## src/rtl/mem_arbiter.sv

```systemverilog
// mem_arbiter
//   Owns the byte-wide external RAM port. Arbitrates between instruction
//   fetch (fixed 4-byte reads) and the load/store buffer (1/2/4-byte reads
//   and writes). Each request is serialised into little-endian byte
//   accesses. The assembled data is returned together with a one-cycle
//   done pulse.
//
// Ports
//   clk_in          system clock
//   rst_in          synchronous active-high reset
//   rdy_in          global ready; low freezes every register
//   rob_clear_up    pipeline flush; aborts reads, lets writes finish
//   io_buffer_full  UART buffer full; holds off IO-space stores
//   mem_din         RAM read byte, valid one cycle after its address
//   mem_dout        RAM write byte
//   mem_a           RAM byte address
//   mem_wr          1 = write, 0 = read
//   if_valid        fetch request, held until if_done
//   if_addr         fetch address
//   if_done         one-cycle pulse, if_data valid
//   if_data         fetched word
//   lsb_valid       LSB request, held until lsb_done
//   lsb_wr          1 = store, 0 = load
//   lsb_size        0 = 1 byte, 1 = 2 bytes, anything else = 4 bytes
//   lsb_addr        access address
//   lsb_wdata       store data, low N bytes used
//   lsb_done        one-cycle pulse, load data valid / store retired
//   lsb_rdata       load data, zero-extended
module mem_arbiter #(
    parameter logic [31:0] IO_ADDR_MASK = 32'h0003_0000
) (
    input  logic        clk_in,
    input  logic        rst_in,
    input  logic        rdy_in,
    input  logic        rob_clear_up,
    input  logic        io_buffer_full,

    input  logic [7:0]  mem_din,
    output logic [7:0]  mem_dout,
    output logic [31:0] mem_a,
    output logic        mem_wr,

    input  logic        if_valid,
    input  logic [31:0] if_addr,
    output logic        if_done,
    output logic [31:0] if_data,

    input  logic        lsb_valid,
    input  logic        lsb_wr,
    input  logic [2:0]  lsb_size,
    input  logic [31:0] lsb_addr,
    input  logic [31:0] lsb_wdata,
    output logic        lsb_done,
    output logic [31:0] lsb_rdata
);

    localparam logic [1:0] IDLE  = 2'd0;
    localparam logic [1:0] READ  = 2'd1;
    localparam logic [1:0] WRITE = 2'd2;

    localparam logic OWNER_IF  = 1'b0;
    localparam logic OWNER_LSB = 1'b1;

    logic [1:0]  state;
    logic        owner;
    logic [31:0] base;
    logic [2:0]  len;
    // Edge counter since acceptance: the accept edge is 0, the next edge 1.
    logic [2:0]  cnt;
    logic [31:0] acc;
    logic [31:0] wbuf;

    logic        lsb_is_io;
    logic        lsb_ok;
    logic        if_ok;
    logic [2:0]  lsb_len;
    logic [31:0] issue_addr;
    logic [1:0]  cap_idx;
    logic [31:0] acc_next;
    logic [7:0]  wr_byte;

    // Acceptance qualifiers. A requester still holds valid during the cycle
    // its done pulse is high, so that cycle must not start a second access.
    always_comb begin
        lsb_is_io = (lsb_addr & IO_ADDR_MASK) == IO_ADDR_MASK;
        lsb_ok    = lsb_valid && !lsb_done && !(lsb_wr && lsb_is_io && io_buffer_full);
        if_ok     = if_valid && !if_done;
    end

    always_comb begin
        case (lsb_size)
            3'd0:    lsb_len = 3'd1;
            3'd1:    lsb_len = 3'd2;
            default: lsb_len = 3'd4;
        endcase
    end

    // Byte k is addressed on edge k (wrap-around add).
    assign issue_addr = base + {29'd0, cnt};

    // The RAM answers one cycle after the address is registered, so the byte
    // sampled on edge k belongs to the address issued on edge k-2.
    assign cap_idx = 2'(cnt - 3'd2);

    always_comb begin
        acc_next = acc;
        case (cap_idx)
            2'd0: acc_next[7:0]   = mem_din;
            2'd1: acc_next[15:8]  = mem_din;
            2'd2: acc_next[23:16] = mem_din;
            2'd3: acc_next[31:24] = mem_din;
            default: acc_next = acc;
        endcase
    end

    always_comb begin
        case (cnt[1:0])
            2'd0: wr_byte = wbuf[7:0];
            2'd1: wr_byte = wbuf[15:8];
            2'd2: wr_byte = wbuf[23:16];
            2'd3: wr_byte = wbuf[31:24];
            default: wr_byte = '0;
        endcase
    end

    always_ff @(posedge clk_in) begin
        if (rst_in) begin
            state     <= IDLE;
            owner     <= OWNER_IF;
            base      <= '0;
            len       <= '0;
            cnt       <= '0;
            acc       <= '0;
            wbuf      <= '0;
            mem_a     <= '0;
            mem_dout  <= '0;
            mem_wr    <= 1'b0;
            if_done   <= 1'b0;
            lsb_done  <= 1'b0;
            if_data   <= '0;
            lsb_rdata <= '0;
        end else if (rdy_in) begin
            // Done pulses and their data are only present for one cycle.
            if_done   <= 1'b0;
            lsb_done  <= 1'b0;
            if_data   <= '0;
            lsb_rdata <= '0;

            case (state)
                IDLE: begin
                    if (!rob_clear_up) begin
                        if (lsb_ok) begin
                            owner <= OWNER_LSB;
                            base  <= lsb_addr;
                            len   <= lsb_len;
                            cnt   <= 3'd1;
                            acc   <= '0;
                            wbuf  <= lsb_wdata;
                            mem_a <= lsb_addr;
                            if (lsb_wr) begin
                                mem_wr   <= 1'b1;
                                mem_dout <= lsb_wdata[7:0];
                                state    <= WRITE;
                            end else begin
                                mem_wr   <= 1'b0;
                                mem_dout <= '0;
                                state    <= READ;
                            end
                        end else if (if_ok) begin
                            owner    <= OWNER_IF;
                            base     <= if_addr;
                            len      <= 3'd4;
                            cnt      <= 3'd1;
                            acc      <= '0;
                            mem_a    <= if_addr;
                            mem_wr   <= 1'b0;
                            mem_dout <= '0;
                            state    <= READ;
                        end
                    end
                end

                READ: begin
                    if (rob_clear_up) begin
                        // Partial data is simply abandoned; acc is cleared
                        // again on the next acceptance.
                        state <= IDLE;
                        mem_a <= '0;
                    end else begin
                        if (cnt < len) begin
                            mem_a <= issue_addr;
                        end
                        if (cnt >= 3'd2) begin
                            acc <= acc_next;
                        end
                        if (cnt == len + 3'd1) begin
                            state <= IDLE;
                            mem_a <= '0;
                            if (owner == OWNER_LSB) begin
                                lsb_done  <= 1'b1;
                                lsb_rdata <= acc_next;
                            end else begin
                                if_done <= 1'b1;
                                if_data <= acc_next;
                            end
                        end
                        cnt <= cnt + 3'd1;
                    end
                end

                WRITE: begin
                    // Flushes do not affect stores: they are already committed.
                    if (cnt == len) begin
                        mem_wr   <= 1'b0;
                        mem_dout <= '0;
                        mem_a    <= '0;
                        lsb_done <= 1'b1;
                        state    <= IDLE;
                    end else begin
                        mem_a    <= issue_addr;
                        mem_dout <= wr_byte;
                        cnt      <= cnt + 3'd1;
                    end
                end

                default: begin
                    state  <= IDLE;
                    mem_a  <= '0;
                    mem_wr <= 1'b0;
                end
            endcase
        end
    end

endmodule

```

## config.mk

```make
export PLATFORM = ihp-sg13g2
export DESIGN_NAME = mem_arbiter
export DESIGN_NICKNAME = d
export VERILOG_FILES = /design/src/rtl/mem_arbiter.sv
export SDC_FILE = /design/constraint.sdc
export NUM_CORES = 1
export LEC_CHECK = 0
export BUFFER_PORTS_ARGS = -buffer_cell sg13g2_buf_2
export CAP_MARGIN = 0
export CORE_ASPECT_RATIO = 0.8
export CORE_MARGIN = 17
export CORE_UTILIZATION = 51
export CTS_CLUSTER_SIZE = 7
export DETAILED_ROUTE_END_ITERATION = 10
export GPL_TIMING_DRIVEN = 0
export PLACE_DENSITY_LB_ADDON = 0.3
export SYNTH_ARGS = -nofsm -noshare
export SYNTH_HDL_FRONTEND = slang
export SYNTH_SLANG_ARGS = --single-unit
```

## constraint.sdc

```tcl
create_clock -name clk_in -period 1.38 [get_ports clk_in]
set_input_delay 0.345 -clock clk_in [delete_from_list [all_inputs] [get_ports clk_in]]
set_output_delay 0.345 -clock clk_in [all_outputs]
set_load 0.005 [all_outputs]
```

==> metrics.yaml, run 1 <==
fillers: 1681
drt.antenna.violating_nets: 0
post-synth-top-count-cell: "dfrbpq_1"
worst-path-max-fanout: 8
die_x_um: 260.9
initial_core_util_pct: 52.17
htree_num_levels: 3
synth_top_area_cell: "dfrbpq_1"
clk-insertion-delay-late_ps: 290
routabilityCongestion: 0.5286
track_usage_pct: 13.34
drv_slew: 0
routed_wl_um: 61720
dpl_cell_area_sq_mm: 0.02542
antenna_cells: 0
yosysUniqueCellTypes: 35
dr_wl_metal3_um: 27750
tightest_slew_ps: 310.1
hold_path.class: "in2reg"
status: "finished with violations"
setup_viol: 147
grt_use_metal4_pct: 0.5292
min_period_ps: 1762
drv_cap: 0
grt_max_degree: 9
vias: 11950
grt_setup_unrepaired: "true"
grt.busiest_layer: "Metal2"
crit_required_ps: 1530
layout.nets: 2041
port_buffers: 219
cts.sinks: 212
worst_path_most_repeated_cell: "buf_16"
crit_chain: "buf_8, buf_16, buf_1, buf_8, xor2_1, nor3_2, nand2b_2, nand2_2, buf_8, buf_16, buf_16, buf_16, o21ai_1, a21oi_1"
arrival_ps: 1910
max_stage_delay_ps: 200
finalHoldViolCount: 0
ios: 222
die_h_um: 215.5
power_density_mw_per_mm2: 551.0
ys.flop_type: "dfrbpq_1"
use_metal3_pct: 22.35
drive_above_1_share_pct: 24.66
drv_fanout: 0
fmax_mhz: 567.6
violations: "setup timing"
ys_seq_area_share_pct: 49.46
syn_to_final_growth_pct: 42.57
slew_headroom_pct: 87.63
cts_buffer_depth: 3
grt_use_metal2_pct: 31.60
cts_tree: "built"
gr-total-overflow: 0
n_tap_cell: 0
clkTransAtPathRegs_ps: 30
grt_pass1_wl_um: 86400
synth_cells: 1289
power.total_uw: 16500
min_period_over_period_pct: 127.7
dp_hpwl_um: 44980
timing.final.ws_setup_ps: -381.8
core-area_sq_mm: 0.04025
grt_antenna_before_repair: 0
yosysWarnings: 1
fin_area_sq_mm: 0.02994
cts_root_buf: "buf_8"
crit_path_start_kind: "flop"
drt-metal2-wl_um: 29220
wl_per_cell_um: 32.04
slowest_stage: "dfrbpq_2"
ys_top_cells_by_count: "212 x dfrbpq_1, 135 x a21oi_1, 130 x nand2_1"
synthTopCellsByArea: "dfrbpq_1 49%, a21oi_1 5.8%, nand2_1 4.5%, mux2_1 4.3%, a221oi_1 4.1%"
dieArea_sq_mm: 0.05622
num_rows: 47
wl_metal4_um: 4488
worstSetupEndpointType: "flop"
netlist_area_sq_mm: 0.02100
critPathKind: "reg2reg"
p_leak_uw: 0.9093
finClkSkew_ps: 8.819
ys_ff_latch: 212
cts_buffers: 40
post_drt_via_cell_ratio: 6.206
peakVddDrop_uv: 17350
dr.pass1.iters: 5
initialDrtViolationCount: 931
grt_pass1_vias: 11730
drcViolationCount: 0
synth_top_cell_area_share_pct: 49.46
avgSynthCellArea_sq_um: 16.29
-- layer usage --
layer   vias to the layer above  share of wire, %
Metal1                     5745                 -
Metal2                     5497                47
Metal3                      697                45
Metal4                       14               7.3
Metal5                        -              0.42
-- kinds of logic (layout without fill, tap and decap cells) --
logic type	after synthesis	count (layout)	synth area share (%)
xor+xnor	28	28	1.935
buf+inv	197	623	7.733
other cells	1	212	0.03456
compound gates	292	292	14.57
simple gates	501	501	20.50
flops	212	212	49.46
mux	58	58	5.772
-- worst max-delay path: cells and delay by family (launching register included) --
family                 cells  cell delay, ps
AND/OR/NAND/NOR            3             380
flip-flops                 1             200
buffers and inverters      8             650
AO/OA/AOI/OAI              2             260
XOR/XNOR                   1             120
-- state kept, by name, summed over array words and instances, names as in the netlist --
name / cells
acc: 32
base: 32
cnt: 3
if_data: 32
if_done: 1
len: 3
lsb_done: 1
lsb_rdata: 32
mem_a: 32
mem_dout: 8
mem_wr: 1
owner: 1
state: 2
wbuf: 32
-- repair_timing --
item	4_1_cts	5_1_grt
resized for setup	204	116
pin swaps	78	75
hold buffers	0	0
setup buffers	45	30
setup endpoints to repair	210	206
endpoints found under the hold margin	0	0
-- layout make-up --
cell class	instances	area, sq um	area share [%]
sequential	212	10390	34.71
multi-input combinational	879	9257	30.92
timing repair buffer	394	5004	16.71
clock buffer	42	1709	5.709
buffer	119	1653	5.521
tie	212	1539	5.139
inverter	68	386.5	1.291
-- report_power, final --
part           switching [uW]  internal (uW)
clock                    1970           3940
sequential               96.5           8600
combinational             967            923
total                    3040          13500
-- final timing paths --
kind / startpoint / endpoint / slack (ps) / depth (start not counted)
worst max-delay path: cnt[1] / state[0] / -380 / 14
worst min-delay path: lsb_wdata[17] / wbuf[17] / 230 / 3
worst max register to register: cnt[1] / state[0] / -380 / 14
worst min register to register: mem_dout[5] / mem_dout[5] / 290 / 2
-- through the flow --
step,std cells,hold slack (ps),TNS [ps],setup slack [ps],utilization (%)
after floorplan,1500,277.2,-3360,-102.5,-
after global placement,1719,283.3,-42770,-417.7,61.32
after detailed placement,1821,286.8,-125000,-976.4,63.16
after CTS,1903,204.0,-11000,-251.9,71.74
after global routing,1926,198.2,-33160,-456.1,74.38
final,1926,231.3,-21320,-381.8,74.38
-- cells in the final DEF, fill, tap and decap left out, drive strengths merged --
| cell type | Yosys | final |
|---|---|---|
| xnor2 | 22 | 22 |
| and4 | 9 | 9 |
| mux2 | 50 | 50 |
| or3 | 8 | 8 |
| dfrbpq | 212 | 212 |
| xor2 | 6 | 6 |
| nand2b | 37 | 37 |
| o21ai | 55 | 55 |
| a21oi | 135 | 135 |
| tiehi | 1 | 212 |
| nand3 | 74 | 74 |
| inv | 68 | 68 |
| nand2 | 131 | 131 |
| buf | 129 | 555 |
| and3 | 24 | 24 |
| and2 | 12 | 12 |
| nor2b | 10 | 10 |
| a21o | 7 | 7 |
| nor3 | 65 | 65 |
| mux4 | 8 | 8 |
| a22oi | 36 | 36 |
| nor2 | 117 | 117 |
| nand4 | 13 | 13 |
| nor4 | 1 | 1 |
| a221oi | 59 | 59 |
Power figures use the tool's default switching activity.
==> run 2: changes to the inputs <==
==> constraint.sdc (replaced) <==
create_clock -name clk_in -period 1.38 [get_ports clk_in]
set_input_delay 0.276 -clock clk_in [delete_from_list [all_inputs] [get_ports clk_in]]
set_output_delay 0.276 -clock clk_in [all_outputs]
set_load 0.005 [all_outputs]
==> run 2 against run 1 <==
Effect of this change: the run still ends with setup timing unresolved; via count grew 1.5%; worst setup slack got worse by 12 ps; critical endpoint is now mem_a[27]; fmax fell by 0.68%; largest cell class unchanged; highest routed layer unchanged.
==> metrics.yaml, run 2 (synthesis gave the netlist of run 1 again) <==
status: "finished with violations"
violations: "setup timing"
peakVddDrop_uv: 8892  # -49%
gr-total-overflow: 0  # unchanged
clk-insertion-delay-late_ps: 300  # about the same
track_usage_pct: 13.25  # -0.082 points
grt_pass1_wl_um: 85890  # -0.59%
finClkSkew_ps: 9.551  # +0.7316 ps
hold_path.class: "in2reg"
holdPathStages: 3  # unchanged
dp_hpwl_um: 44440  # -1.2%
die_h_um: 215.5  # unchanged
cp_num_buf_inv: 8  # unchanged
worstSetupEndpointType: "flop"
drive_above_1_share_pct: 24.51  # -0.15 points
worst-path-max-fanout: 8  # unchanged
holdCritStartpoint: "lsb_wdata[18]"
crit_path_start_kind: "flop"
syn_to_final_growth_pct: 42.79
worst_r2r_endpoint: "mem_a[27]"
crit_required_ps: 1510  # -20 ps
p_leak_uw: 0.9115  # +0.24%
vias: 12130  # +1.5%
drcViolationCount: 0  # unchanged
die_x_um: 260.9  # unchanged
reg2reg_depth: 13  # -1
routed_wl_um: 61870  # +0.25%
cts_tree: "built"
cts_buffer_depth: 3  # unchanged
grt_antenna_before_repair: 0  # unchanged
layout_common_cells: "258 x buf_2, 212 x tiehi, 209 x dfrbpq_1, 162 x buf_1, 124 x a21oi_1"
dieArea_sq_mm: 0.05622  # unchanged
power_density_mw_per_mm2: 551.6  # about the same
fin_tns_setup_ps: -22160  # -838.5 ps
fmax_mhz: 563.8  # -0.68%
holdWs_ps: 152.0  # -79.27 ps
grt_pass1_vias: 11700  # -0.25%
critPathKind: "reg2reg"
drv_slew: 0  # unchanged
antenna_cells: 0  # unchanged
crit_chain: "buf_8, buf_16, xnor2_1, a221oi_1, o21ai_1, buf_4, inv_4, buf_8, a21o_1, buf_8, buf_16, buf_16, a221oi_1"
layout_commonest_cell: "buf_2"
tightest_slew_ps: 318.8  # +8.702 ps
htree_num_levels: 3  # unchanged
crit_family: "buffers and inverters"
finalHoldViolCount: 0  # unchanged
timing.final.ws_setup_ps: -393.8  # -11.97 ps
setup_viol: 132  # -10%
stdcell_count: 1942  # +0.83%
post_drt_via_cell_ratio: 6.247  # +0.66%
startpoint: "cnt[1]"
initialDrtViolationCount: 754  # -19%
drv_cap: 0  # unchanged
hold_buffers: 0  # unchanged
power.total_uw: 16540  # +0.25%
core-area_sq_mm: 0.04025  # unchanged
grt_setup_unrepaired: "true"
min_period_ps: 1774  # +11.97 ps
drt.antenna.violating_nets: 0  # unchanged
layout.nets: 2057  # +0.78%
drv_fanout: 0  # unchanged
num_rows: 47  # unchanged
r2r_setup_slack_ps: -390  # about the same
routabilityCongestion: 0.5371  # +1.6%
cts_buffers: 40  # unchanged
cts.sinks: 212  # unchanged
max_stage_delay_ps: 220  # +20 ps
min_period_over_period_pct: 128.5  # +0.87 points
r2r_start: "cnt[1]"
dr.pass1.iters: 5  # unchanged
slowest_stage: "dfrbpq_2"
wl_per_cell_um: 31.86  # -0.57%
fillers: 1651  # -1.8%
initial_core_util_pct: 52.17  # unchanged
ios: 222  # unchanged
grt_max_degree: 9  # unchanged
dp.cells: 1821  # unchanged
cts_root_buf: "buf_8"
n_tap_cell: 0  # unchanged
arrival_ps: 1910  # about the same
clkTransAtPathRegs_ps: 30  # about the same
hold_path_end: "wbuf[18]"
slew_headroom_pct: 87.28  # -0.35 points
port_buffers: 219  # unchanged
run 2: worst register-to-register path: stages, from the launching register on:
cell and delay, ps:
dfrbpq_2 220, buf_8 90, buf_16 70, xnor2_1 90, a221oi_1 120, o21ai_1 200
buf_4 170, inv_4 40, buf_8 70, a21o_1 120, buf_8 100, buf_16 80
buf_16 70, a221oi_1 180
run 2: worst max-delay path by stage:
stage	end	slack (ps)	cells past startpoint
finish	mem_a[27]	-390	13
global route	mem_a[27]	-420	13
CTS	mem_a[26]	-280	13
detailed placement	mem_a[26]	-990	14
global placement	mem_a[26]	-360	12
floorplan	mem_a[0]	-30	11
run 2: layer usage:
metal	part of all wire [%]	track usage [%]	wire length (um)	vias to the layer above
Metal5	0.11	0	65	-
Metal4	7.4	0.6003	4575	6
Metal3	45	21.87	27630	661
Metal2	48	31.79	29600	5684
Metal1	-	-	-	5781
run 2: where the power goes:
group	switching (uW)	total (uW)	internal [uW]
sequential	100	8700	8600
combinational	977	1910	934
clock	1990	5930	3940
total	3070	16500	13500
run 2: cell type report:
class,instances,area [sq um],area share (%)
Tie cell,212,1539,5.131
Timing Repair Buffer,408,4991,16.65
Multi-Input combinational cell,879,9235,30.80
Sequential cell,212,10390,34.65
Clock buffer,42,1709,5.700
Buffer,121,1742,5.809
Inverter,68,379.2,1.265
run 2: metrics by stage:
step | instance area (sq um) | setup slack (ps) | util [%]
2_1_floorplan | 22530 | -33.54 | -
3_3_place_gp | 24520 | -362.1 | 60.91
3_5_place_dp | 25260 | -990.6 | 62.75
4_1_cts | 28750 | -283.1 | 71.42
5_1_grt | 29990 | -421.0 | 74.50
6_report | 29990 | -393.8 | 74.50
run 2: what timing repair did:
item | CTS | global route
pin swaps | 89 | 64
setup buffers | 46 | 45
gates cloned | 0 | 0
setup endpoints to repair | 210 | 204
gates resized for setup | 199 | 116
==> run 3: changes to the inputs <==
--- a/config.mk
+++ b/config.mk
@@ -8,7 +8,6 @@
 export BUFFER_PORTS_ARGS = -buffer_cell sg13g2_buf_2
 export CAP_MARGIN = 0
 export CORE_ASPECT_RATIO = 0.8
-export CORE_MARGIN = 17
 export CORE_UTILIZATION = 51
 export CTS_CLUSTER_SIZE = 7
 export DETAILED_ROUTE_END_ITERATION = 10
==> run 3 against run 2 <==
Effect of this change: the flow still finishes with violations (setup timing); core utilization down 0.87 points; worst setup slack worse by 30 ps; final cell count down 0.51%; largest cell class unchanged; highest routed layer unchanged.
==> metrics.yaml, run 3 (synthesis gave the netlist of run 1 again) <==
drv_fanout: 0  # unchanged
clk-insertion-delay-late_ps: 300  # about the same
dp.cells: 1821  # unchanged
register_area_sq_mm: 0.01039  # about the same
crit_path_start_kind: "flop"
layout_commonest_cell: "buf_2"
clkTransAtPathRegs_ps: 30  # about the same
hold_path.class: "in2reg"
cts.sinks: 212  # unchanged
worst-path-max-fanout: 8  # unchanged
p_leak_uw: 0.9145  # +0.33%
stdcell_count: 1932  # -0.51%
core-area_sq_mm: 0.04025  # unchanged
reg2reg_depth: 12  # -1
crit_chain: "buf_8, buf_16, buf_1, a22oi_1, o21ai_1, buf_2, buf_1, and4_1, buf_1, and3_1, o21ai_1, a221oi_1"
holdPathStages: 3  # unchanged
worst_r2r_endpoint: "mem_a[27]"
grt_pass1_wl_um: 86230  # +0.39%
finClkSkew_ps: 13.03  # +3.484 ps
slew_headroom_pct: 88.35  # +1.1 points
gr-total-overflow: 0  # unchanged
ios: 222  # unchanged
drive_above_1_share_pct: 23.71  # -0.80 points
syn_to_final_growth_pct: 41.13
fmax_mhz: 554.2  # -1.7%
drt.antenna.violating_nets: 0  # unchanged
grt_setup_unrepaired: "true"
grt_antenna_before_repair: 0  # unchanged
holdCritStartpoint: "lsb_wdata[12]"
routed_wl_um: 61940  # +0.12%
drv_slew: 0  # unchanged
critPathKind: "reg2reg"
htree_num_levels: 3  # unchanged
die_h_um: 216.5  # +0.46%
antenna_cells: 0  # unchanged
routabilityCongestion: 0.5409  # +0.71%
slowest_stage: "dfrbpq_2"
arrival_ps: 1940  # +30 ps
crit_family: "buffers and inverters"
dr.pass1.iters: 7  # +2
post_drt_via_cell_ratio: 6.283  # +0.58%
min_period_ps: 1804  # +30.49 ps
setup_viol: 135  # +2.3%
tightest_slew_ps: 292.2  # -26.66 ps
initial_core_util_pct: 52.17  # unchanged
n_tap_cell: 0  # unchanged
drv_cap: 0  # unchanged
crit_required_ps: 1510  # about the same
multiInputGateArea_sq_mm: 0.009186  # -0.53%
vias: 12140  # +0.058%
r2r_setup_slack_ps: -420  # -30 ps
layout.nets: 2047  # -0.49%
wl_per_cell_um: 32.06  # +0.64%
cts_buffers: 40  # unchanged
die_x_um: 261.9  # +0.38%
min_period_over_period_pct: 130.7  # +2.2 points
grt_max_degree: 9  # unchanged
max_stage_delay_ps: 200  # -20 ps
power_density_mw_per_mm2: 555.9  # +0.79%
peakVddDrop_uv: 10480  # +18%
hold_path_end: "wbuf[12]"
track_usage_pct: 13.05  # -0.20 points
worstSetupEndpointType: "flop"
r2r_start: "cnt[1]"
fin_util_pct: 73.63  # -0.87 points
num_rows: 47  # unchanged
drcViolationCount: 0  # unchanged
port_buffers: 219  # unchanged
worst_path_most_repeated_cell: "buf_1"
dp_hpwl_um: 44600  # +0.37%
cp_num_buf_inv: 6  # -2
timing.final.ws_setup_ps: -424.2  # -30.49 ps
grt_pass1_vias: 11680  # -0.18%
layout_common_cells: "264 x buf_2, 212 x tiehi, 207 x dfrbpq_1, 156 x buf_1, 129 x a21oi_1"
status: "finished with violations"
cts_tree: "built"
initialDrtViolationCount: 1152  # +53%
violations: "setup timing"
fillers: 1723  # +4.4%
dieArea_sq_mm: 0.05669  # +0.85%
cts_root_buf: "buf_8"
finalHoldViolCount: 0  # unchanged
cts_buffer_depth: 3  # unchanged
==> run 3: cell type report <==
| class | instances | area share [%] |
|---|---|---|
| timing repair buffer | 398 | 16.19 |
| tie | 212 | 5.192 |
| sequential | 212 | 35.07 |
| clock buffer | 42 | 5.767 |
| buffer | 121 | 5.473 |
| inverter | 68 | 1.304 |
| multi-input combinational | 879 | 31.00 |
==> run 3: per-layer routing <==
metal | vias to the layer above | track usage, % | wire length, um
Metal1 | 5750 | - | -
Metal2 | 5628 | 29.87 | 28770
Metal3 | 724 | 22.41 | 28180
Metal4 | 37 | 0.6493 | 4692
Metal5 | - | 0 | 292
==> run 3: how the worst max path moves through the flow <==
stage / end / cells after the start / start / slack [ps]
floorplan: mem_a[0] / 11 / lsb_valid / -30
global placement: mem_a[26] / 12 / lsb_valid / -370
detailed placement: mem_a[27] / 14 / cnt[0] / -1000
CTS: mem_a[27] / 14 / cnt[1] / -300
global route: mem_a[27] / 12 / cnt[1] / -480
finish: mem_a[27] / 12 / cnt[1] / -420
==> run 3: tightest hold or removal path, cell delays in order <==
cell and delay (ps):
buf_2 60, nand2_1 30, a21oi_1 50
==> run 3: what timing repair did <==
item                                    CTS  global route
gates resized for setup                 180           112
setup buffers                            47            37
hold endpoints to repair                  0             0
cloned                                    0             0
endpoints found under the setup margin  211           208
hold buffers                              0             0
pin swaps                                59            90
==> run 3: metrics by stage <==
stage	TNS (ps)	hold slack (ps)	cell area (sq um)	power, uW	setup slack (ps)
after floorplan	-995.1	277.2	22530	9572	-33.54
after global routing	-33820	132.5	29640	16820	-476.0
after CTS	-17440	133.6	28540	16270	-301.0
final	-24270	157.2	29640	16480	-424.2
after global placement	-36200	282.3	24520	10040	-366.1
after detailed placement	-114000	286.1	25260	10160	-1003
==> run 3: power breakdown <==
part / switching [uW] / internal (uW)
clock network: 1990 / 3940
registers: 98.1 / 8600
logic: 967 / 880
total: 3060 / 13400
